$ cat src/rtl/router_sta.sv
// rtl/router_sta.sv - registered static XY/YX route computation for one 2x4 mesh router
// Address layout {Y, X[1:0]}; port holds NONE (3'b111) until the first enabled edge.
module router_sta #(
  parameter int ROUTE_MODE = 0
) (
  input  logic       clk,
  input  logic       rst_n,
  input  logic       en,
  input  logic [2:0] router_add,
  input  logic [2:0] dst,
  output logic [2:0] port
);

  localparam logic [2:0] P_LOCAL = 3'b000;
  localparam logic [2:0] P_EAST  = 3'b001;
  localparam logic [2:0] P_WEST  = 3'b010;
  localparam logic [2:0] P_NORTH = 3'b011;
  localparam logic [2:0] P_SOUTH = 3'b100;
  localparam logic [2:0] P_NONE  = 3'b111;

  logic [1:0] w_cx;
  logic [1:0] w_dx;
  logic       w_cy;
  logic       w_dy;
  logic [2:0] w_x_port;
  logic [2:0] w_y_port;
  logic [2:0] w_route;
  logic [2:0] r_port;

  assign w_cx = router_add[1:0];
  assign w_cy = router_add[2];
  assign w_dx = dst[1:0];
  assign w_dy = dst[2];

  // Each dimension resolves to LOCAL when already aligned, so ordering is a simple fallthrough.
  always_comb begin
    w_x_port = P_LOCAL;
    if (w_dx > w_cx)
      w_x_port = P_EAST;
    else if (w_dx < w_cx)
      w_x_port = P_WEST;
  end

  always_comb begin
    w_y_port = P_LOCAL;
    if (w_dy > w_cy)
      w_y_port = P_SOUTH;
    else if (w_dy < w_cy)
      w_y_port = P_NORTH;
  end

  always_comb begin
    w_route = P_LOCAL;
    if (ROUTE_MODE == 0)
      w_route = (w_x_port != P_LOCAL) ? w_x_port : w_y_port;
    else
      w_route = (w_y_port != P_LOCAL) ? w_y_port : w_x_port;
  end

  // rst_n is active-high despite its name.
  always_ff @(posedge clk) begin
    if (rst_n)
      r_port <= P_NONE;
    else if (en)
      r_port <= w_route;
  end

  assign port = r_port;

endmodule

$ cat config.mk
export PLATFORM = ihp-sg13g2
export DESIGN_NAME = router_sta
export DESIGN_NICKNAME = d
export VERILOG_FILES = /design/src/rtl/router_sta.sv
export SDC_FILE = /design/constraint.sdc
export NUM_CORES = 1
export LEC_CHECK = 0
export BUFFER_PORTS_ARGS = -buffer_cell sg13g2_buf_2
export CORE_AREA = 18 18 81 84
export CTS_BUF_LIST = sg13g2_buf_16
export DETAILED_ROUTE_END_ITERATION = 8
export DIE_AREA = 0 0 99 102
export HOLD_SLACK_MARGIN = 0.02
export PLACE_DENSITY = 0.32
export SYNTH_ARGS = -nofsm -noshare
export SYNTH_HDL_FRONTEND = slang
export SYNTH_SLANG_ARGS = --single-unit
$ cat constraint.sdc
create_clock -name clk -period 1.6 [get_ports clk]
set_clock_uncertainty 0.05 [all_clocks]
set_input_delay 0.16 -clock clk [delete_from_list [all_inputs] [get_ports clk]]
set_output_delay 0.16 -clock clk [all_outputs]
set_load 0.005 [all_outputs]
; Word level (Yosys, flattened, before mapping)
; Cells that the tools add are included.
[classes]
add_sub_neg = 0
n_mul = 0
div = 0
magnitude_cmp = 4
n_eq_ne = 0
shifts = 0
mux = 5
n_bitwise = 0
n_reduce_logical = 1
[ops]
columns = op, count
row1 = $mux W2, 3
row2 = $mux W3, 2
row3 = $reduce_bool A3 Y1, 1
row4 = $gt A2 B2 Y1, 1
row5 = $lt A2 B2 Y1, 1
row6 = $gt A1 B1 Y1, 1
row7 = $lt A1 B1 Y1, 1
[word_totals]
regBits = 3
latch_bits = 0
ram_bits = 0
mem_bits_ro = 0
input_bits = 9
output_inout_bits = 3
word_cells = 11
mem_count = 0

; Depth between registers and ports, before layout
; Gate-level depths: netlist (run 1).
[logic_depth]
ltp_word = 5
mapped_depth = 4
ltp_nobuf = 4

; Least setup slack after synthesis (run 1)
; Ideal clock, no wire load.
[synth_timing]
path_type = input to register
start = input router_add[1]
end = register r_port[1], in the netlist port[1]
setup_time_ps = 123
t_arrival_ps = 480
t_required_ps = 1427
path_slack_ps = 947
path_stages = 4
cell_sequence = nor2b_2 > or2_1 > o21ai_1 > o21ai_1
[synth_between]
elab_chain_cells = 5
word_cells_on_any_way = 6
cone_classes = order compare (2) / mux (3) / reduce/logical (1)
[synth_lines]
columns = element, line_no
row1 = "start, declared", 9  ; input logic [2:0] router_add,
row2 = $lt A2 B2 Y1, 40  ; else if (w_dx < w_cx)
row3 = $mux W2, 40
row4 = $mux W2 (*), 38  ; if (w_dx > w_cx)
row5 = $reduce_bool A3 Y1, 55  ; w_route = (w_x_port != P_LOCAL) ? w_x_port : w_y_port;
row6 = $mux W3 (*), 55
row7 = "end signal, assigned", 65  ; r_port <= w_route;
row8 = "end, declared", 28  ; logic [2:0] r_port;
; Every way passes the cells marked *; elsewhere a longest branch is shown, timed or not.
; A chain may end at the register's enable or synchronous reset.

; Final worst setup path (run 1)
; Same ends and word-level chain as after synthesis.

==> results.rst, run 1 <==
.. list-table::
   :header-rows: 1

   * - Metric
     - Value
   * - Hold Path Origin
     - rst_n
   * - Slew at the pin with the worst max-slew slack
     - 0.143 ns
   * - Hold violation count in the final report
     - 0
   * - Final period utilization
     - 40.2%
   * - Number of max-capacitance violations reported
     - 0
   * - Grt ovf
     - 0
   * - Slowest cell on the critical path
     - nor2b_2
   * - Count of input and output buffers
     - 11
   * - Type of the worst min-delay path
     - input pin to flop
   * - Final max-slew violation count
     - 0
   * - Count of inserted antenna diode cells
     - 0
   * - Net count of the finished layout
     - 55
   * - Wire length per cell
     - 20.7 um
   * - Number of buffers added to fix hold violations after cts
     - 0
   * - Sum of negative setup slack
     - 0 ns
   * - Number of global-route vias before repair
     - 243
   * - Fraction of final layout cells with drive strength greater than 1
     - 37.8%
   * - Hold slack
     - 0.180 ns
   * - Unrepaired setup endpoints after global routing
     - false
   * - Fin crit period
     - 0.643 ns
   * - ANT nets after route
     - 0
   * - Die area
     - 10100 sq um
   * - Number of buffers on the longest clock path
     - 2
   * - Worst reg2reg endpoint
     - port[1]
   * - Number of CTS-inserted buffers
     - 3
   * - Biggest cell delay along the critical path
     - 0.13 ns
   * - Minimum setup slack among reg-to-reg paths
     - 1.13 ns
   * - Synthesized area per cell
     - around 14 sq um
   * - Final worst slack
     - around 0.96 ns
   * - Fmax
     - 1.55 GHz
   * - Relative area change from synthesis to final layout
     - 67.1%
   * - # clock sinks
     - 3
   * - Capture endpoint of the worst hold path
     - port[2]
   * - Core Area
     - roughly 4000 sq um
   * - Count of cells along the worst register-to-register path
     - 2
   * - Area of the mapped netlist
     - 381 sq um
   * - Total wire length after detailed routing
     - 930 um
   * - Worst relative slew slack
     - between 90% and 100%
   * - H-tree levels
     - 1
   * - Synthesis-stage register bit count
     - 3
   * - Number of different library cells in the post-synthesis netlist
     - 13
   * - Root Buffer Master
     - buf_16
   * - Number of flip-flops under the largest register name
     - 3
   * - HPWL after DPL
     - 821 um
   * - Total of cells resized after clock tree synthesis
     - 0
   * - Cells on Worst Hold Path
     - 3
   * - Via count normalized by instance count
     - 4.71
   * - Total number of vias
     - 212
   * - Number of setup violations in the final report
     - 0
   * - Most common cell after layout, fill and taps aside
     - buf_2
   * - Clock slew seen by the registers of the worst setup and hold paths
     - roughly 0.02 ns
   * - Run status
     - complete, no violations
   * - Total Power Consumption
     - 0.460 mW
   * - Synth warnings
     - 1
   * - Sequential area share after synthesis
     - 38.6%
   * - Source-to-sink clock delay at the later pin of the worst-skew pair
     - 0.12 ns
   * - Worst IR Drop VDD
     - 0.283 mV
   * - # Post-CTS Setup Buffers
     - 0
   * - Antenna violations before repair
     - 0
   * - Crit path cell chain
     - buf_2, nor2b_2, or2_1, o21ai_1, o21ai_1
   * - Final weighted congestion of routability-driven global placement
     - 0.474
   * - Cell Pwr Density
     - 722 nW/um^2
   * - Most used cell, CP
     - o21ai_1
   * - Row Count
     - 17
   * - Pins over their fanout limit
     - 0
   * - Critical path class
     - input pin to flop
   * - Largest net degree at the start of global routing
     - 5
   * - Data arrival time at the worst-slack endpoint
     - just under 0.6 ns
   * - Ports
     - 12
   * - Leakage power summed over all cells
     - around 210 nW
   * - Wire length of the first global-routing pass
     - 1450 um
   * - Number of remaining DRC errors
     - 0
   * - Pre-Repair DR Iteration Count
     - 4
   * - Endpoint class of the critical path
     - flop
   * - Startpoint of the most critical register-to-register path
     - port[1]
   * - CTS tree
     - done
   * - Critical path startpoint category
     - input pin
   * - Worst slack at placement
     - a little over 0.8 ns
   * - Number of tapcells
     - 0
   * - Die span in y
     - 102 um
   * - DRT iter0 DRCs
     - 13
   * - Critical path fanouts, max
     - 4
   * - Global-route usage over all layers
     - 1.42%
   * - Initial Utilization
     - 9.50%
   * - Most frequent cells in the layout
     - buf_2, a21oi_1, nor2_1, o21ai_1
   * - Post-Syn Instances
     - 28
   * - Overall die width
     - 99 um
   * - Worst path required time
     - between 1.5 and 2 ns
## per-layer routing
layer	global-route usage [%]	up-vias	part of all wire [%]	routed length (um)
Metal5	0	-	0	0
Metal4	0	0	0	0
Metal3	2.42	0	52	487
Metal2	3.34	85	48	443
Metal1	-	127	-	-
## critical path: cells and delay by family
family | cells | cell delay, ns
simple gates | 2 | 0.22
compound gates | 2 | 0.13
buf+inv | 1 | 0.06
## logic make-up after synthesis
family,count (synthesis),share of synthesized area (%)
flip-flops,3,38.6
AO/OA/AOI/OAI,9,21.4
XOR/XNOR,1,3.81
buffers and inverters,2,2.86
other,1,1.90
AND/OR/NAND/NOR,12,31.4
## cell type report
class,count,area [sq um]
multi-input cells,22,216
inverters,2,10.9
clock buffers,3,136
tie cells,3,21.8
fillers,315,3370
flip-flops and latches,3,147
repair buffers,11,99.8
clock inverters,1,5.44
## synthesized netlist by cell type
library cell / n / share of area [%]
a21oi_1: 5 / 12
dfrbpq_1: 3 / 39
inv_1: 2 / 2.9
nand2b_1: 2 / 4.8
nand2b_2: 1 / 3.8
nand3b_1: 1 / 3.3
nor2_1: 4 / 7.6
nor2b_2: 2 / 6.7
nor4_1: 1 / 2.9
o21ai_1: 4 / 9.5
or2_1: 1 / 2.4
tiehi: 1 / 1.9
xor2_1: 1 / 3.8
## worst max path at each step
| stage | start | endpoint | slack, ns | cells past startpoint |
|---|---|---|---|---|
| 6_report | router_add[1] | port[1] | 0.96 | 5 |
| 5_1_grt | dst[1] | port[0] | 0.91 | 5 |
| 4_1_cts | router_add[0] | port[2] | 0.94 | 4 |
| 3_5_place_dp | router_add[0] | port[2] | 0.82 | 4 |
| 3_3_place_gp | router_add[0] | port[2] | 0.81 | 4 |
| 2_1_floorplan | router_add[1] | port[1] | 0.95 | 4 |
## stage by stage
step	util [%]	area [sq um]	std cells
floorplan	-	396	30
global placement	12.4	495	41
detailed placement	12.4	495	41
CTS	15.9	637	45
global route	15.9	637	45
finish	15.9	637	45
## where the power goes
group	total [mW]	switching, mW	internal [mW]
logic	0.0310	0.0145	0.0165
registers	0.105	0.00154	0.103
clock network	0.324	0.0504	0.273
total	0.460	0.0664	0.393
No activity file was read; power rests on OpenSTA's default activity.
==> run 2, diff against run 1 <==
Clock period 1.6 ns to 0.8 ns, I/O delays scaled along.
==> run 2 against run 1 <==
Global-route usage about the same. Register-to-register slack lost 0.80 ns. Non-clock buffer count stayed put. First-iteration DRC count shrank 38%. Largest power group unchanged. Highest routed layer unchanged.
==> results.rst, run 2 (same netlist as run 1, synthesis figures left out) <==
.. list-table::
   :header-rows: 1

   * - Metric
     - Value
   * - Run status
     - complete, no violations
   * - Wire length per cell
     - between 15 and 20 um
   * - ANT nets after route
     - 0
   * - Hold violation count in the final report
     - 0
   * - Number of tapcells
     - 0
   * - Endpoint class of the critical path
     - flop
   * - Most frequent cells in the layout
     - buf_2, a21oi_1, nor2_1, o21ai_1
   * - Worst reg2reg endpoint
     - port[2]
   * - Final max-slew violation count
     - 0
   * - Count of cells along the worst register-to-register path
     - 2
   * - Number of setup violations in the final report
     - 0
   * - Count of fill cells added during filler insertion
     - 317
   * - Number of flip-flops under the largest register name
     - 3
   * - Number of buffers added to fix hold violations after cts
     - 0
   * - Die span in y
     - 102 um
   * - Leakage power summed over all cells
     - 211 nW
   * - Start point of the critical path
     - dst[1]
   * - Sum of routed wire segments on Metal2
     - 408 um
   * - DRT iter0 DRCs
     - 8
   * - Minimum setup slack among reg-to-reg paths
     - 0.33 ns
   * - Critical path fanouts, max
     - 4
   * - Net count of the finished layout
     - 55
   * - Worst path required time
     - around 0.74 ns
   * - Most used cell, CP
     - o21ai_1
   * - Worst IR Drop VDD
     - 0.490 mV
   * - Total of cells resized after clock tree synthesis
     - 0
   * - Fmax
     - 1.78 GHz
   * - Worst relative slew slack
     - 94.9%
   * - Critical path startpoint category
     - input pin
   * - Data arrival time at the worst-slack endpoint
     - 0.50 ns
   * - Hold Path Origin
     - rst_n
   * - Timing endpoint of the critical path
     - port[0]
   * - Unrepaired setup endpoints after global routing
     - false
   * - Slowest cell on the critical path
     - nor2b_2
   * - Root Buffer Master
     - buf_16
   * - Total number of vias
     - between 200 and 250
   * - Grt ovf
     - 0
   * - Critical path class
     - input pin to flop
   * - Fraction of final layout cells with drive strength greater than 1
     - a little under two fifths
   * - Total wire length after detailed routing
     - a little under 900 um
   * - Final worst slack
     - roughly 0.24 ns
   * - Number of global-route vias before repair
     - 250
   * - Count of input and output buffers
     - 11
   * - Fin crit period
     - 0.563 ns
   * - Sum of negative setup slack
     - 0 ns
   * - Die area
     - about 10000 sq um
   * - Core Area
     - 4010 sq um
   * - Type of the worst min-delay path
     - input pin to flop
   * - Pins over their fanout limit
     - 0
   * - Overall die width
     - between 90 and 100 um
   * - Count of inserted antenna diode cells
     - 0
   * - Wire length of the first global-routing pass
     - 1480 um
   * - Number of max-capacitance violations reported
     - 0
   * - HPWL after DPL
     - between 800 and 900 um
   * - # clock sinks
     - 3
   * - Global-route usage over all layers
     - 1.43%
   * - Number of remaining DRC errors
     - 0
   * - Multi-input combinational cell area
     - approximately 220 sq um
   * - Final weighted congestion of routability-driven global placement
     - 0.475
   * - Register Area
     - 147 sq um
   * - Metal3 WL post-DR
     - 478 um
   * - Crit path cell chain
     - buf_2, nor2b_2, nand2b_1, o21ai_1, o21ai_1
   * - Source-to-sink clock delay at the later pin of the worst-skew pair
     - 0.11 ns
   * - Via count normalized by instance count
     - 4.84
   * - Routed length on Metal4
     - 0 um
   * - Antenna violations before repair
     - 0
   * - Final period utilization
     - 70.4%
   * - Slew at the pin with the worst max-slew slack
     - 0.129 ns
   * - H-tree levels
     - 1
   * - Most common cell after layout, fill and taps aside
     - buf_2
   * - Row Count
     - 17
   * - # Post-CTS Setup Buffers
     - 0
   * - Biggest cell delay along the critical path
     - 0.13 ns
   * - Relative area change from synthesis to final layout
     - 67.1%
   * - CTS tree
     - done
   * - Number of buffers on the longest clock path
     - 2
   * - Number of CTS-inserted buffers
     - 3
   * - Startpoint of the most critical register-to-register path
     - port[2]
   * - Cell Pwr Density
     - 1440 nW/um^2
   * - Ports
     - 12
   * - Worst slack at placement
     - 0.113 ns
   * - Largest net degree at the start of global routing
     - 5
   * - Clock slew seen by the registers of the worst setup and hold paths
     - 0.02 ns
   * - Initial Utilization
     - 9.50%
   * - Pre-Repair DR Iteration Count
     - 2
==> run 2: cell counts in the layout (fill, tap and decap cells not counted) <==
Identical to the previous run, type by type.
==> run 2: layout make-up <==
| cell class | count | share of cell area [%] |
|---|---|---|
| inverter | 2 | 1.71 |
| clock buffer | 3 | 21.4 |
| clock inverter | 1 | 0.855 |
| sequential | 3 | 23.1 |
| multi-input combinational | 22 | 33.9 |
| timing repair buffer | 11 | 15.7 |
| tie | 3 | 3.42 |
==> run 2: worst max-delay path, delay by kind of cell <==
family / cells / cell delay [ns]
AOI/OAI and AO/OA: 2 / 0.15
buffers and inverters: 1 / 0.06
and+or+nand+nor: 2 / 0.22
==> run 2: worst min-delay path by stage <==
stage / end / slack (ns) / depth (start not counted)
5_1_grt: port[0] / 0.11 / 3
4_1_cts: port[2] / 0.10 / 3
3_3_place_gp: port[2] / 0.22 / 3
3_5_place_dp: port[2] / 0.22 / 3
2_1_floorplan: port[2] / 0.14 / 2
6_report: port[2] / 0.10 / 3
==> run 2: metrics by stage <==
stage	std cells	hold WS (ns)	cell area [sq um]	total power [mW]	util, %
2_1_floorplan	30	0.137	396	0.241	-
3_3_place_gp	41	0.224	495	0.274	12.4
3_5_place_dp	41	0.219	495	0.274	12.4
4_1_cts	45	0.101	637	0.922	15.9
5_1_grt	45	0.110	637	0.945	15.9
6_report	45	0.101	637	0.914	15.9
==> run 2: per-layer routing <==
metal,global-route usage (%),part of all wire (%),vias up
Metal1,-,-,128
Metal2,3.15,46,90
Metal3,2.60,54,0
Metal4,0,0,0
Metal5,0,0,-
==> run 2: where the power goes <==
| group | total (mW) | internal (mW) | switching [mW] |
|---|---|---|---|
| Clock | 0.643 | 0.547 | 0.0960 |
| Combinational | 0.0616 | 0.0330 | 0.0285 |
| Sequential | 0.210 | 0.206 | 0.00325 |
| Total | 0.914 | 0.786 | 0.128 |
==> run 3, diff against run 2 <==
Settings changed: ABC_AREA from default to 1, PLACE_DENSITY 0.32 to 0.31.
==> run 3 against run 2 <==
Sequential share of layout area up 0.54 points. Design area down 2.3%. Wire length down 4.5%. Critical path type unchanged. Largest cell class unchanged.
==> results.rst, run 3 <==
.. list-table::
   :header-rows: 1

   * - Metric
     - Value
   * - Area of all placed cells without fillers
     - 622 sq um
   * - Hold violation count in the final report
     - 0
   * - Main synth FF type
     - dfrbpq_1
   * - Number of CTS-inserted buffers
     - 3
   * - Leading cell type by number of instances after synthesis
     - nand2_1
   * - Metal3 routing resource usage after global routing
     - 2.90%
   * - Wire length of the first global-routing pass
     - 1370 um
   * - ANT nets after route
     - 0
   * - H-tree levels
     - 1
   * - Internal power component
     - just under 0.8 mW
   * - Antenna violations before repair
     - 0
   * - Number of buffers added to fix hold violations after cts
     - 0
   * - CTS tree
     - done
   * - Clock share of power
     - 70.7%
   * - Metal4 demand-to-capacity share in global routing
     - 0%
   * - # clock sinks
     - 3
   * - Worst path required time
     - 0.75 ns
   * - Initial Utilization
     - 9.14%
   * - Leakage power summed over all cells
     - 213 nW
   * - Largest net degree at the start of global routing
     - 5
   * - Worst IR Drop VDD
     - 1.63 mV
   * - Number of global-route vias before repair
     - between 200 and 300
   * - Wire length per cell
     - 18.4 um
   * - Count of inserted antenna diode cells
     - 0
   * - Source-to-sink clock delay at the later pin of the worst-skew pair
     - 0.12 ns
   * - Reg power frac
     - 22.7%
   * - Net count of the finished layout
     - between 50 and 60
   * - Critical path fanouts, max
     - 2
   * - Number of remaining DRC errors
     - 0
   * - # Post-CTS Setup Buffers
     - 0
   * - Slew at the pin with the worst max-slew slack
     - 0.118 ns
   * - Pins over their fanout limit
     - 0
   * - Data arrival time at the worst-slack endpoint
     - 0.55 ns
   * - Run status
     - complete, no violations
   * - Total number of vias
     - 214
   * - Number of max-capacitance violations reported
     - 0
   * - Core Area
     - 4010 sq um
   * - Number of tapcells
     - 0
   * - Number of different library cells in the post-synthesis netlist
     - 14
   * - Number of setup violations in the final report
     - 0
   * - Fmax
     - 1.66 GHz
   * - Synthesized area per cell
     - around 13 sq um
   * - Fraction of final layout cells with drive strength greater than 1
     - 34.8%
   * - Grt ovf
     - 0
   * - Final max-slew violation count
     - 0
   * - Minimum setup slack among reg-to-reg paths
     - about 0.33 ns
   * - Critical path startpoint category
     - input pin
   * - Global-route usage over all layers
     - 1.41%
   * - Die area
     - roughly 10000 sq um
   * - Number of buffers on the longest clock path
     - 2
   * - Via count normalized by instance count
     - 4.65
   * - Area of the mapped netlist
     - around 370 sq um
   * - Synth top area share
     - 40.1%
   * - Worst relative slew slack
     - 95.3%
   * - Final weighted congestion of routability-driven global placement
     - 0.470
   * - Total of cells resized after clock tree synthesis
     - 0
   * - Number of flip-flops under the largest register name
     - 3
   * - Busiest metal layer after global routing
     - Metal3
   * - DRT iter0 DRCs
     - 13
   * - Critical path class
     - input pin to flop
   * - Relative area change from synthesis to final layout
     - 69.8%
   * - Sw power
     - 0.138 mW
   * - Type of the worst min-delay path
     - input pin to flop
   * - Leading post-synthesis cells by cell area
     - dfrbpq_1, nand2_1, a21oi_1
   * - Clock slew seen by the registers of the worst setup and hold paths
     - about 0.02 ns
   * - Total wire length after detailed routing
     - between 800 and 900 um
   * - Post-Syn Instances
     - 29
   * - Most frequent cells after synthesis
     - nand2_1, a21oi_1, dfrbpq_1, inv_1, o21ai_1
   * - Die span in y
     - between 100 and 150 um
   * - Most frequent cells in the layout
     - buf_2, nand2_1, inv_1
   * - Sum of negative setup slack
     - 0 ns
   * - Ports
     - 12
   * - Sequential area share after synthesis
     - roughly 40%
   * - Switching power as a share of total power
     - 15.0%
   * - Placed standard-cell area
     - slightly below 500 sq um
   * - Synthesis-stage register bit count
     - 3
   * - Fin crit period
     - between 0.6 and 0.7 ns
   * - Endpoint class of the critical path
     - flop
   * - Synth warnings
     - 1
   * - Combinational Power Share
     - 6.5%
   * - Most common cell after layout, fill and taps aside
     - buf_2
   * - Final period utilization
     - 75.4%
   * - Global-route Metal2 utilization
     - under 10%
   * - Pre-Repair DR Iteration Count
     - 2
   * - Count of input and output buffers
     - 11
   * - Unrepaired setup endpoints after global routing
     - false
   * - Row Count
     - 17
   * - Post-synthesis cell type with the largest combined area
     - dfrbpq_1
   * - Overall die width
     - 99 um
   * - Root Buffer Master
     - buf_16
   * - Cell Pwr Density
     - 1480 nW/um^2
==> run 3: logic make-up after synthesis <==
family          share of synthesized area, %
flops                                   40.1
simple gates                            34.2
xor+xnor                                3.96
other cells                             1.98
buf+inv                                 7.43
compound gates                          12.4
==> run 3: worst paths after layout <==
path            startpoint      end  cells after the start
max reg2reg        port[0]  port[0]                      2
max          router_add[1]  port[0]                      7
min reg2reg        port[1]  port[1]                      2
min                  rst_n  port[1]                      3
==> run 3: power by group through the flow <==
stage	logic, mW	clock network (mW)	registers [mW]
5_1_grt	0.0691	0.674	0.211
2_1_floorplan	0.0286	0	0.211
4_1_cts	0.0611	0.655	0.210
3_5_place_dp	0.0609	0	0.211
6_report	0.0601	0.652	0.209
3_3_place_gp	0.0614	0	0.211
==> run 3: stage by stage <==
| stage | utilization (%) | hold WS (ns) | setup slack (ns) | cells | power, mW |
|---|---|---|---|---|---|
| finish | 15.5 | 0.0998 | 0.197 | 46 | 0.921 |
| global route | 15.5 | 0.114 | 0.134 | 46 | 0.954 |
| CTS | 15.5 | 0.0974 | 0.197 | 46 | 0.926 |
| detailed placement | 12.0 | 0.217 | 0.0745 | 42 | 0.272 |
| global placement | 12.0 | 0.223 | 0.0747 | 42 | 0.272 |
| floorplan | - | 0.127 | 0.213 | 31 | 0.239 |
==> run 3: area by class of cell <==
type                            count  area (sq um)
Clock inverter                      1          5.44
Fill cell                         310          3390
Multi-Input combinational cell     21           185
Inverter                            4          27.2
Timing Repair Buffer               11          99.8
Clock buffer                        3           136
Sequential cell                     3           147
Tie cell                            3          21.8
==> run 3: per-layer routing <==
layer,wire length (um),vias up
Metal2,362,90
Metal1,-,124
Metal3,484,0
Metal5,0,-
Metal4,0,0
==> run 3: critical path: stages <==
cell and delay (ns):
buf_2 0.06, xnor2_1 0.10, nand3_1 0.12, nand2_1 0.06
nand2_1 0.05, nand2_1 0.04, nand2_1 0.04
